**src/rtl/cpu_pkg.sv**
```systemverilog
// Shared opcode, ALU select and FSM state encodings for the 8-bit single-cycle CPU control path.
package cpu_pkg;

    localparam logic [7:0] OP_LOADI = 8'h00;
    localparam logic [7:0] OP_MOV   = 8'h01;
    localparam logic [7:0] OP_ADD   = 8'h02;
    localparam logic [7:0] OP_SUB   = 8'h03;
    localparam logic [7:0] OP_AND   = 8'h04;
    localparam logic [7:0] OP_OR    = 8'h05;
    localparam logic [7:0] OP_J     = 8'h06;
    localparam logic [7:0] OP_BEQ   = 8'h07;

    localparam logic [2:0] ALU_FWD = 3'b000;
    localparam logic [2:0] ALU_ADD = 3'b001;
    localparam logic [2:0] ALU_AND = 3'b010;
    localparam logic [2:0] ALU_OR  = 3'b011;

    typedef enum logic [1:0] {
        ST_RUN   = 2'd0,
        ST_STALL = 2'd1,
        ST_HALT  = 2'd2
    } state_t;

    // Opcodes are dense from 0x00, so legality is a single compare.
    function automatic logic is_legal(input logic [7:0] opcode);
        return opcode <= OP_BEQ;
    endfunction

endpackage

```
**src/rtl/pc_unit.sv**
```systemverilog
// Program counter register with sequential (+4) and relative word-offset target adders.
module pc_unit #(
    parameter int          PC_W     = 32,
    parameter logic [PC_W-1:0] RESET_PC = '0
) (
    input  logic            clk,
    input  logic            rst_n,
    input  logic            take_branch,
    input  logic            hold,
    input  logic [7:0]      offset,
    output logic [PC_W-1:0] pc
);

    logic [PC_W-1:0] pc_reg;
    logic [PC_W-1:0] pc_next;
    logic [PC_W-1:0] pc_plus4;
    logic [PC_W-1:0] offset_ext;
    logic [PC_W-1:0] target;

    assign pc_plus4   = pc_reg + PC_W'(4);
    assign offset_ext = {{(PC_W-8){offset[7]}}, offset};
    // Offset counts words relative to the following instruction; wraps modulo 2^PC_W.
    assign target     = pc_plus4 + (offset_ext << 2);

    always_comb begin
        pc_next = pc_plus4;
        if (hold)
            pc_next = pc_reg;
        else if (take_branch)
            pc_next = target;
    end

    always_ff @(posedge clk) begin
        if (!rst_n)
            pc_reg <= RESET_PC;
        else
            pc_reg <= pc_next;
    end

    assign pc = pc_reg;

endmodule

```
**src/rtl/cpu_control.sv**
```systemverilog
// Instruction decoder plus run/stall/halt sequencer; drives the ALU/register-file controls and owns the PC.
module cpu_control
    import cpu_pkg::*;
#(
    parameter int              PC_W     = 32,
    parameter logic [PC_W-1:0] RESET_PC = '0
) (
    input  logic            CLK,
    input  logic            RESET,
    input  logic [31:0]     INSTRUCTION,
    input  logic            ZERO,
    input  logic            BUSYWAIT,
    output logic [PC_W-1:0] PC,
    output logic [2:0]      ALUOP,
    output logic            WRITEENABLE,
    output logic            IMMSEL,
    output logic            NEGSEL,
    output logic [2:0]      WRITEREG,
    output logic [2:0]      READREG1,
    output logic [2:0]      READREG2,
    output logic            HALTED
);

    state_t      state_reg;
    logic        halted_reg;

    logic [7:0]  opcode;
    logic        legal;
    logic        dec_we;
    logic        is_jump;
    logic        is_beq;
    logic        take_branch;
    logic        pc_hold;
    logic        unused_bits;

    assign opcode   = INSTRUCTION[31:24];
    assign legal    = is_legal(opcode);
    assign WRITEREG = INSTRUCTION[18:16];
    assign READREG1 = INSTRUCTION[10:8];
    assign READREG2 = INSTRUCTION[2:0];

    // Register-address high bits and the immediate feed the datapath directly, not this block.
    assign unused_bits = ^{INSTRUCTION[15:11], INSTRUCTION[7:3]};

    always_comb begin
        ALUOP   = ALU_FWD;
        IMMSEL  = 1'b0;
        NEGSEL  = 1'b0;
        dec_we  = 1'b0;
        is_jump = 1'b0;
        is_beq  = 1'b0;
        case (opcode)
            OP_LOADI: begin IMMSEL = 1'b1; dec_we = 1'b1; end
            OP_MOV:   dec_we = 1'b1;
            OP_ADD:   begin ALUOP = ALU_ADD; dec_we = 1'b1; end
            OP_SUB:   begin ALUOP = ALU_ADD; NEGSEL = 1'b1; dec_we = 1'b1; end
            OP_AND:   begin ALUOP = ALU_AND; dec_we = 1'b1; end
            OP_OR:    begin ALUOP = ALU_OR;  dec_we = 1'b1; end
            OP_J:     is_jump = 1'b1;
            OP_BEQ:   begin ALUOP = ALU_ADD; NEGSEL = 1'b1; is_beq = 1'b1; end
            default:  ;
        endcase
    end

    // Writes only retire from RUN, and never while reset is held.
    assign WRITEENABLE = dec_we && (state_reg == ST_RUN) && RESET;

    assign take_branch = is_jump || (is_beq && ZERO);
    assign pc_hold     = (state_reg != ST_RUN) || BUSYWAIT || !legal;

    always_ff @(posedge CLK) begin
        if (!RESET) begin
            state_reg  <= ST_RUN;
            halted_reg <= 1'b0;
        end else begin
            case (state_reg)
                ST_RUN: begin
                    if (BUSYWAIT) begin
                        state_reg <= ST_STALL;
                    end else if (!legal) begin
                        state_reg  <= ST_HALT;
                        halted_reg <= 1'b1;
                    end
                end
                ST_STALL: begin
                    if (!BUSYWAIT)
                        state_reg <= ST_RUN;
                end
                ST_HALT: begin
                    halted_reg <= 1'b1;
                end
                default: begin
                    state_reg  <= ST_HALT;
                    halted_reg <= 1'b1;
                end
            endcase
        end
    end

    assign HALTED = halted_reg;

    pc_unit #(
        .PC_W     (PC_W),
        .RESET_PC (RESET_PC)
    ) u_pc_unit (
        .clk         (CLK),
        .rst_n       (RESET),
        .take_branch (take_branch),
        .hold        (pc_hold),
        .offset      (INSTRUCTION[23:16]),
        .pc          (PC)
    );

endmodule
```
**config.mk**
```make
export PLATFORM = asap7
export DESIGN_NAME = cpu_control
export DESIGN_NICKNAME = d
export VERILOG_FILES = /design/src/rtl/cpu_pkg.sv /design/src/rtl/pc_unit.sv /design/src/rtl/cpu_control.sv
export SDC_FILE = /design/constraint.sdc
export NUM_CORES = 1
export LEC_CHECK = 0
export BUFFER_PORTS_ARGS = -buffer_cell BUFx4_ASAP7_75t_R
export CORE_MARGIN = 1.2
export CORE_UTILIZATION = 31
export CORNER = TC
export CTS_CLUSTER_DIAMETER = 20
export DETAILED_ROUTE_END_ITERATION = 10
export GPL_ROUTABILITY_DRIVEN = 0
export PLACE_DENSITY = 0.51
export SYNTH_ARGS = -nofsm -noshare
export SYNTH_HDL_FRONTEND = slang
export SYNTH_HIERARCHICAL = 1
export SYNTH_MINIMUM_KEEP_SIZE = 0
export SYNTH_SLANG_ARGS = --single-unit
```
**constraint.sdc**
```tcl
# times in ps, capacitances in fF
create_clock -name CLK -period 727 [get_ports CLK]
set_clock_uncertainty 15 [all_clocks]
set_input_delay 218.1 -clock CLK [delete_from_list [all_inputs] [get_ports CLK]]
set_output_delay 218.1 -clock CLK [all_outputs]
set_load 1 [all_outputs]
```
==> results.sh, run 1 <==
export IMPL_cts_tree="done"
export IMPL_crit_required_ps=758
export IMPL_nFillCells=1212
export IMPL_cap_violations=0
export IMPL_crit_chain="BUFx4 > NAND2x1 > FAx1 > FAx1 > OA211x2 > AO21x1 > AO221x1 > MAJx2 > AOI211x1 > AO221x1 > AND3x1 > OA21x2 > XNOR2x2 > AOI21x1"
export IMPL_fin_crit_sh=0.890
export IMPL_finalCriticalPeriod_ps=647
export IMPL_maxSlewHeadroom=0.562
export IMPL_startpoint_type="input pin"
export IMPL_crit_path_start="INSTRUCTION[16]"
export IMPL_hold_buffers=0
export IMPL_drive_gt1_frac=0.407
export IMPL_synth_warnings=33
export IMPL_ant_nets=0
export IMPL_r2r_start="u_pc_unit/pc[2]"
export IMPL_cp_endpoint="u_pc_unit/pc[25]"
export IMPL_grt_pass1_vias=5846
export IMPL_status="finished, final reports clean"
export IMPL_power_total_mw=0.144
export IMPL_cp_slowest_stage_delay_ps=56
export IMPL_synth_cells=687
export IMPL_synth_area_per_cell_um2=0.115
export IMPL_r2r_cells=13
export IMPL_remaining_drc_errors=0
export IMPL_grt_max_degree=45
export IMPL_cp_slowest_cell="FAx1"
export IMPL_ir_worst_vdd_uv=1800
export IMPL_yosysSeqAreaShare=0.122
export IMPL_finalSetupTns_ps=0
export IMPL_synthTopCellsByArea="DFFHQNx1, XNOR2x2, OA21x2"
export IMPL_clockBufferDepth=2
export IMPL_cts_clk_slew_worst_paths_ps=26
export IMPL_die_w_um=18.4
export IMPL_chipHeight_um=18.4
export IMPL_arrival_ps=678
export IMPL_hpwl_um=1490
export IMPL_final_common_cell="BUFx4"
export IMPL_drtPass1Iterations=4
export IMPL_worstSkewPairLatency_ps=59
export IMPL_path_class="input pin to register"
export IMPL_rsz0062_at_grt="false"
export IMPL_postCtsSetupBuffers=0
export IMPL_num_nets_final=734
export IMPL_syn2layout_area_growth_pct=6.89
export IMPL_drt_initial_drc_count=123
export IMPL_cp_max_fo=6
export IMPL_ff2ff_setup_slack_ps=123
export IMPL_post_cts_resized=0
export IMPL_avgRoutedWirePerCell_um=2.47
export IMPL_maxSlewViolCount=0
export IMPL_wl_m4_um=141
export IMPL_drt_total_wl_um=2010
export IMPL_htree_levels=2
export IMPL_routed_via_density=8.00
export IMPL_clock_sinks=33
export IMPL_diodes=0
export IMPL_synth_async_reset_ratio=0
export IMPL_core_area_um2=249
export IMPL_clockRootBuffer="BUFx4"
export IMPL_synth_seq_cells=33
export IMPL_num_vias=6501
export IMPL_wl_m2_um=819
export IMPL_final_util=0.339
export IMPL_largest_register_ffs=30
export IMPL_leakage_nw=83.9
export IMPL_rows=58
export IMPL_worstReg2RegEnd="u_pc_unit/pc[25]"
export IMPL_start_util=0.317
export IMPL_min_delay_start="state_reg[1]"
export IMPL_finalInstanceArea_um2=84.6
export IMPL_place_area_um2=83.4
export IMPL_grt_pass1_wl_um=3040
export IMPL_syn_area_um2=79.1
export IMPL_ys_types=46
export IMPL_finalSetupViolCount=0
export IMPL_worst_pin_slew_ps=140
export IMPL_die_area_um2=338
export IMPL_hold_path_class="register to register"
export IMPL_routed_wl_m3_um=1000
export IMPL_numCtsBuffers=5
export IMPL_track_usage=0.0683
export IMPL_ys_flop_type="DFFHQNx1"
export IMPL_max_freq_mhz=1550
export IMPL_final_cell_mix="BUFx4, XNOR2x2, INVx1"
export IMPL_port_buffers=58
export IMPL_synth_top_cell_area_share=0.122
export IMPL_overflow=0
export IMPL_power_density_nw_per_um2=1710
export IMPL_endpoint_kind="register"
export IMPL_ioPinCount=84
export IMPL_synth_top_cell_by_area="DFFHQNx1"
export IMPL_hold_viol=0
==> cells in the mapped netlist (2+ instances only) <==
library cell	count
OR3x1	38
AND2x2	38
BUFx6f	6
AOI211x1	11
TIELOx1	2
BUFx4f	7
AO32x1	6
BUFx3	10
NOR3x1	15
XNOR2x2	56
OA21x2	43
OAI21x1	22
OR2x2	17
BUFx2	38
OR5x1	9
AO21x1	41
AO22x1	4
INVx1	55
AND5x1	3
OAI22x1	2
OA22x2	5
AO221x1	16
DFFHQNx1	33
XOR2x2	2
NOR2x1	31
FAx1	2
OA31x2	11
AOI21x1	14
AND4x1	15
NAND3x1	2
NAND2x1	39
AO211x2	2
OA211x2	26
AND3x1	21
OR4x1	28
AO31x2	3
BUFx4	3
XNOR2x1	3
==> stage by stage <==
| step | instances | setup WS (ps) | hold slack (ps) |
|---|---|---|---|
| 2_1_floorplan | 688 | 73.5 | 49.5 |
| 3_3_place_gp | 805 | 15.4 | 52.0 |
| 3_5_place_dp | 805 | 10.6 | 54.1 |
| 4_1_cts | 813 | 79.3 | 53.5 |
| 5_1_grt | 813 | 65.2 | 56.0 |
| 6_report | 813 | 79.9 | 54.0 |
==> worst min-delay path by stage <==
stage              endpoint  slack (ps)  cells past startpoint
2_1_floorplan  state_reg[0]          50                      1
3_3_place_gp   state_reg[0]          52                      1
3_5_place_dp   state_reg[0]          54                      1
4_1_cts        state_reg[0]          54                      1
5_1_grt        state_reg[0]          56                      1
6_report       state_reg[0]          54                      1
==> cell families (layout without fill, tap and decap cells) <==
kind of cell | count (synthesis) | count (layout) | synth area share
AND/OR/NAND/NOR | 259 | 259 | 0.318
AO/OA/AOI/OAI | 209 | 209 | 0.326
buffers and inverters | 120 | 129 | 0.102
XOR/XNOR | 61 | 61 | 0.124
flip-flops | 33 | 33 | 0.122
adder cells (fa/ha/maj) | 3 | 3 | 0.00682
other | 2 | 3 | 0.00111
==> worst max-delay path: cells and delay by family <==
family | cells | cell delay (ps)
buf+inv | 1 | 22
compound gates | 7 | 220
simple gates | 2 | 40
fa+ha+maj | 3 | 138
xor+xnor | 1 | 37
==> layer usage <==
metal  GRT usage  vias to the layer above
M1             -                     2468
M2         0.162                     3616
M3         0.141                      353
M4        0.0135                       60
M5        0.0139                        4
M6      0.000363                        0
M7             0                        -
==> area by class of cell <==
cell class                 count  area (um2)  area share
timing repair buffer          65        6.53      0.0772
tap                          116        3.38      0.0400
clock inverter                 2       0.175     0.00207
multi-input combinational    532        61.3       0.725
clock buffer                   6       0.948      0.0112
inverter                      56        2.48      0.0293
sequential                    33        9.62       0.114
tie                            3       0.131     0.00155
==> where the power goes <==
part / switching [mW] / internal, mW / total [mW]
logic: 0.0182 / 0.0181 / 0.0364
clock network: 0.0247 / 0.0276 / 0.0523
registers: 0.00130 / 0.0543 / 0.0556
Note: power is estimated with default switching activity, not from simulation.
==> run 2, diff against run 1 <==
--- a/config.mk
+++ b/config.mk
@@ -5,7 +5,7 @@
 export SDC_FILE = /design/constraint.sdc
 export NUM_CORES = 1
 export LEC_CHECK = 0
-export BUFFER_PORTS_ARGS = -buffer_cell BUFx4_ASAP7_75t_R
+export BUFFER_PORTS_ARGS = -buffer_cell BUFx2_ASAP7_75t_R
 export CORE_MARGIN = 1.2
 export CORE_UTILIZATION = 31
 export CORNER = TC
@@ -15,6 +15,4 @@
 export PLACE_DENSITY = 0.51
 export SYNTH_ARGS = -nofsm -noshare
 export SYNTH_HDL_FRONTEND = slang
-export SYNTH_HIERARCHICAL = 1
-export SYNTH_MINIMUM_KEEP_SIZE = 0
 export SYNTH_SLANG_ARGS = --single-unit
==> results.sh, run 2 <==
export IMPL_synth_area_per_cell_um2=0.114
export IMPL_synth_top_cell_area_share=0.112
export IMPL_power_density_nw_per_um2=1570
export IMPL_clockRootBuffer="BUFx4"
export IMPL_track_usage=0.0788
export IMPL_seqPwrFrac=0.388
export IMPL_max_freq_mhz=1590
export IMPL_r2r_cells=10
export IMPL_p_clk_frac=0.358
export IMPL_die_area_um2=364
export IMPL_synth_common_cells="BUFx2, NAND2x1, AO21x1"
export IMPL_avgRoutedWirePerCell_um=2.70
export IMPL_hold_path_class="register to register"
export IMPL_num_vias=7515
export IMPL_ir_worst_vdd_uv=525
export IMPL_nFillCells=1372
export IMPL_power_switching_mw=0.0452
export IMPL_syn2layout_area_growth_pct=6.14
export IMPL_core_area_um2=274
export IMPL_ys_flop_type="DFFHQNx1"
export IMPL_overflow=0
export IMPL_synth_async_reset_ratio=0
export IMPL_largest_register_ffs=30
export IMPL_finalSetupTns_ps=0
export IMPL_start_util=0.315
export IMPL_diodes=0
export IMPL_cp_max_fo=6
export IMPL_fin_cells=896
export IMPL_synth_cells=757
export IMPL_hold_viol=0
export IMPL_synthTopCellsByArea="DFFHQNx1, XNOR2x2, NAND2x1"
export IMPL_power_total_mw=0.143
export IMPL_port_buffers=58
export IMPL_synth_most_common_cell="BUFx2"
export IMPL_swShare=0.316
export IMPL_fin_crit_sh=0.863
export IMPL_ant_nets=0
export IMPL_maxSlewViolCount=0
export IMPL_rows=61
export IMPL_post_cts_resized=0
export IMPL_drive_gt1_frac=0.388
export IMPL_clockBufferDepth=2
export IMPL_yosysSeqAreaShare=0.112
export IMPL_grt_pass1_wl_um=3640
export IMPL_remaining_drc_errors=0
export IMPL_crit_required_ps=758
export IMPL_final_cell_mix="BUFx2, NAND2x1, AO21x1"
export IMPL_leakage_nw=86.6
export IMPL_die_w_um=19.1
export IMPL_hold_depth=1
export IMPL_chipHeight_um=19.1
export IMPL_startpoint_type="input pin"
export IMPL_numCtsBuffers=5
export IMPL_arrival_ps=659
export IMPL_routed_via_density=8.39
export IMPL_cap_violations=0
export IMPL_finalWorstSetupSlack_ps=99.2
export IMPL_worst_pin_slew_ps=208
export IMPL_internal_power_mw=0.0980
export IMPL_grt_pass1_vias=6579
export IMPL_drtPass1Iterations=4
export IMPL_rsz0062_at_grt="false"
export IMPL_hpwl_um=1840
export IMPL_htree_levels=2
export IMPL_synth_top_cell_by_area="DFFHQNx1"
export IMPL_postCtsSetupBuffers=0
export IMPL_synth_seq_cells=33
export IMPL_final_common_cell="BUFx2"
export IMPL_place_inst=888
export IMPL_ys_types=45
export IMPL_syn_area_um2=86.3
export IMPL_hold_buffers=0
export IMPL_drt_initial_drc_count=187
export IMPL_endpoint_kind="register"
export IMPL_num_nets_final=811
export IMPL_grt_max_degree=34
export IMPL_ioPinCount=84
export IMPL_drt_total_wl_um=2420
export IMPL_status="finished, final reports clean"
export IMPL_synth_warnings=1
export IMPL_finalSetupViolCount=0
export IMPL_maxSlewHeadroom=0.348
export IMPL_worstSkewPairLatency_ps=60
export IMPL_clock_sinks=33
export IMPL_path_class="input pin to register"
export IMPL_pre_cts_slack_ps=31.5
export IMPL_cts_tree="done"
export IMPL_finalCriticalPeriod_ps=628
export IMPL_cts_clk_slew_worst_paths_ps=27
export IMPL_comb_power_share=0.254
[run 2: cell types whose count changed in the layout (fill, tap and decap cells not counted), sizes merged, moves of 9 or more]
cell	delta
XNOR2	-27
AO21	+13
NAND2	+17
AND2	+9
BUF	+10
AND3	+14
[run 2: cell families after synthesis]
group                    share of synthesized area
AND/OR/NAND/NOR                              0.342
AO/OA/AOI/OAI                                0.388
buffers and inverters                       0.0879
XOR/XNOR                                    0.0614
flip-flops                                   0.112
adder cells (fa/ha/maj)                    0.00930
other                                     0.000507
[run 2: metal layers]
layer,up-vias,wire length (um),track usage
M7,-,0,0
M6,0,0,0.000339
M5,4,55,0.0157
M4,57,175,0.0140
M3,389,1180,0.159
M2,4265,1010,0.192
M1,2800,-,-
[run 2: path summary, 6_finish.rpt]
check | slack [ps] | to | from
worst max-delay path | 99 | u_pc_unit.pc[13] | INSTRUCTION[16]
worst max register to register | 120 | u_pc_unit.pc[29] | u_pc_unit.pc[6]
worst min-delay path | 44 | state_reg[0] | state_reg[1]
worst min register to register | 44 | state_reg[0] | state_reg[1]
[run 2: area by class of cell]
cell class	count	area (um2)	share of cell area
clock buffer	6	0.948	0.0104
tie	3	0.131	0.00143
tap	122	3.56	0.0389
multi-input combinational	602	69.0	0.754
timing repair buffer	75	5.77	0.0631
sequential	33	9.62	0.105
clock inverter	2	0.175	0.00191
inverter	53	2.33	0.0255
[run 2: power groups by stage]
| stage | Combinational (mW) | Clock, mW | Sequential (mW) |
|---|---|---|---|
| detailed placement | 0.0363 | 0 | 0.0579 |
| finish | 0.0364 | 0.0514 | 0.0556 |
| global placement | 0.0363 | 0 | 0.0579 |
| CTS | 0.0364 | 0.0524 | 0.0556 |
| global route | 0.0382 | 0.0543 | 0.0557 |
| floorplan | 0.0313 | 0 | 0.0573 |
[run 2: stage by stage]
step | area [um2] | hold WS, ps | util
floorplan | 86.3 | 43.9 | -
global placement | 90.4 | 48.9 | 0.330
detailed placement | 90.4 | 46.9 | 0.330
CTS | 91.5 | 44.7 | 0.334
global route | 91.5 | 47.9 | 0.334
finish | 91.5 | 44.2 | 0.334
[run 2: worst max-delay path, stage by stage]
cell     delay [ps]
BUFx2            17
NAND2x1          12
FAx1             44
FAx1             59
OA211x2          50
AO21x1           27
AO221x1          41
OA211x2          40
OA31x2           33
XNOR2x2          35
AND4x1           37
OA211x2          29
AO21x1           15
==> run 3, diff against run 2 <==
--- a/config.mk
+++ b/config.mk
@@ -6,13 +6,15 @@
 export NUM_CORES = 1
 export LEC_CHECK = 0
 export BUFFER_PORTS_ARGS = -buffer_cell BUFx2_ASAP7_75t_R
+export CELL_PAD_IN_SITES_DETAIL_PLACEMENT = 1
+export CELL_PAD_IN_SITES_GLOBAL_PLACEMENT = 2
 export CORE_MARGIN = 1.2
 export CORE_UTILIZATION = 31
 export CORNER = TC
 export CTS_CLUSTER_DIAMETER = 20
 export DETAILED_ROUTE_END_ITERATION = 10
 export GPL_ROUTABILITY_DRIVEN = 0
-export PLACE_DENSITY = 0.51
+export PLACE_DENSITY = 0.72
 export SYNTH_ARGS = -nofsm -noshare
 export SYNTH_HDL_FRONTEND = slang
 export SYNTH_SLANG_ARGS = --single-unit
==> results.sh, run 3 (synthesized netlist as in run 2, its figures left out) <==
export IMPL_power_density_nw_per_um2=1580
export IMPL_maxSlewViolCount=0
export IMPL_wl_m2_um=1090
export IMPL_leakage_nw=85.8
export IMPL_place_area_um2=90.0
export IMPL_largest_register_ffs=30
export IMPL_die_area_um2=364
export IMPL_finalWorstSetupSlack_ps=96.6
export IMPL_max_freq_mhz=1590
export IMPL_cts_tree="done"
export IMPL_rows=61
export IMPL_core_area_um2=274
export IMPL_overflow=0
export IMPL_crit_family="compound AO/OA/AOI/OAI gates"
export IMPL_clock_sinks=33
export IMPL_drt_initial_drc_count=154
export IMPL_worst_pin_slew_ps=214
export IMPL_endpoint_kind="register"
export IMPL_fin_crit_sh=0.867
export IMPL_arrival_ps=669
export IMPL_worstSkewPairLatency_ps=59
export IMPL_rsz0062_at_grt="false"
export IMPL_clockBufferDepth=2
export IMPL_start_util=0.315
export IMPL_cts_clk_slew_worst_paths_ps=26
export IMPL_cap_violations=0
export IMPL_die_w_um=19.1
export IMPL_num_vias=7405
export IMPL_finalInstanceArea_um2=91.2
export IMPL_ir_worst_vdd_uv=859
export IMPL_path_class="input pin to register"
export IMPL_crit_chain="BUFx2 > NAND2x1 > FAx1 > FAx1 > OR2x2 > AO22x1 > AOI221x1 > MAJx2 > OA211x2 > OA211x2 > OR3x1 > AO21x1 > OA211x2"
export IMPL_drtPass1Iterations=4
export IMPL_hold_buffers=0
export IMPL_pre_cts_slack_ps=32.1
export IMPL_htree_levels=2
export IMPL_grt_pass1_vias=6700
export IMPL_crit_top_cell="OA211x2"
export IMPL_track_usage=0.0808
export IMPL_avgRoutedWirePerCell_um=2.78
export IMPL_postCtsSetupBuffers=0
export IMPL_port_buffers=58
export IMPL_final_util=0.333
export IMPL_diodes=0
export IMPL_whs_ps=47.1
export IMPL_hpwl_um=1890
export IMPL_grt_max_degree=42
export IMPL_finalCriticalPeriod_ps=630
export IMPL_numCtsBuffers=5
export IMPL_final_common_cell="BUFx2"
export IMPL_hold_viol=0
export IMPL_ioPinCount=84
export IMPL_remaining_drc_errors=0
export IMPL_drt_total_wl_um=2480
export IMPL_cp_slowest_stage_delay_ps=66
export IMPL_final_cell_mix="BUFx2, NAND2x1, AO21x1"
export IMPL_timing_critical_path_buf_inv=1
export IMPL_cp_max_fo=6
export IMPL_maxSlewHeadroom=0.332
export IMPL_drive_gt1_frac=0.383
export IMPL_nFillCells=1657
export IMPL_finalSetupViolCount=0
export IMPL_wl_m4_um=133
export IMPL_grt_pass1_wl_um=3760
export IMPL_status="finished, final reports clean"
export IMPL_num_nets_final=805
export IMPL_crit_required_ps=766
export IMPL_syn2layout_area_growth_pct=5.68
export IMPL_chipHeight_um=19.1
export IMPL_hold_path_class="register to register"
export IMPL_ant_nets=0
export IMPL_finalSetupTns_ps=0
export IMPL_startpoint_type="input pin"
export IMPL_routed_via_density=8.32
export IMPL_routed_wl_m3_um=1200
export IMPL_post_cts_resized=0
export IMPL_cp_slowest_cell="FAx1"
export IMPL_clockRootBuffer="BUFx4"
## run 3: cell count changes in the layout (fill, tap and decap cells not counted)
cell / delta
BUFx3: -8
BUFx4f: +1
BUFx6f: +2
INVx5: -1
## run 3: power breakdown
group	internal [mW]	switching [mW]	total (mW)	leakage (nW)
sequential	0.0544	0.00128	0.0557	7.25
combinational	0.0160	0.0201	0.0362	77.0
clock	0.0292	0.0228	0.0520	1.53
## run 3: layout make-up
type,count,area (um2),share of cell area
multi-input cells,602,69.0,0.757
flip-flops and latches,33,9.62,0.106
repair buffers,69,5.37,0.0589
well taps,122,3.56,0.0390
inverters,53,2.33,0.0256
clock buffers,7,1.06,0.0117
tie cells,3,0.131,0.00144
clock inverters,1,0.0729,0.000800
## run 3: stage by stage
stage,power (mW),std cells
floorplan,0.0886,759
global placement,0.0942,882
detailed placement,0.0943,882
CTS,0.145,890
global route,0.149,890
finish,0.144,890
## run 3: per-layer routing
layer	up-vias	global-route usage	share of wire
M7	-	0	0
M6	0	0.000169	0
M5	2	0.0151	0.021
M4	50	0.0102	0.054
M3	330	0.164	0.49
M2	4235	0.200	0.44
M1	2788	-	-
## run 3: path summary, 6_finish.rpt
| check | from | to | slack [ps] | cells after the start |
|---|---|---|---|---|
| worst max-delay path | INSTRUCTION[16] | u_pc_unit.pc[23] | 97 | 13 |
| worst max register to register | u_pc_unit.pc[6] | u_pc_unit.pc[30] | 131 | 10 |
| worst min register to register | state_reg[1] | state_reg[0] | 47 | 1 |
| worst min-delay path | state_reg[1] | state_reg[0] | 47 | 1 |
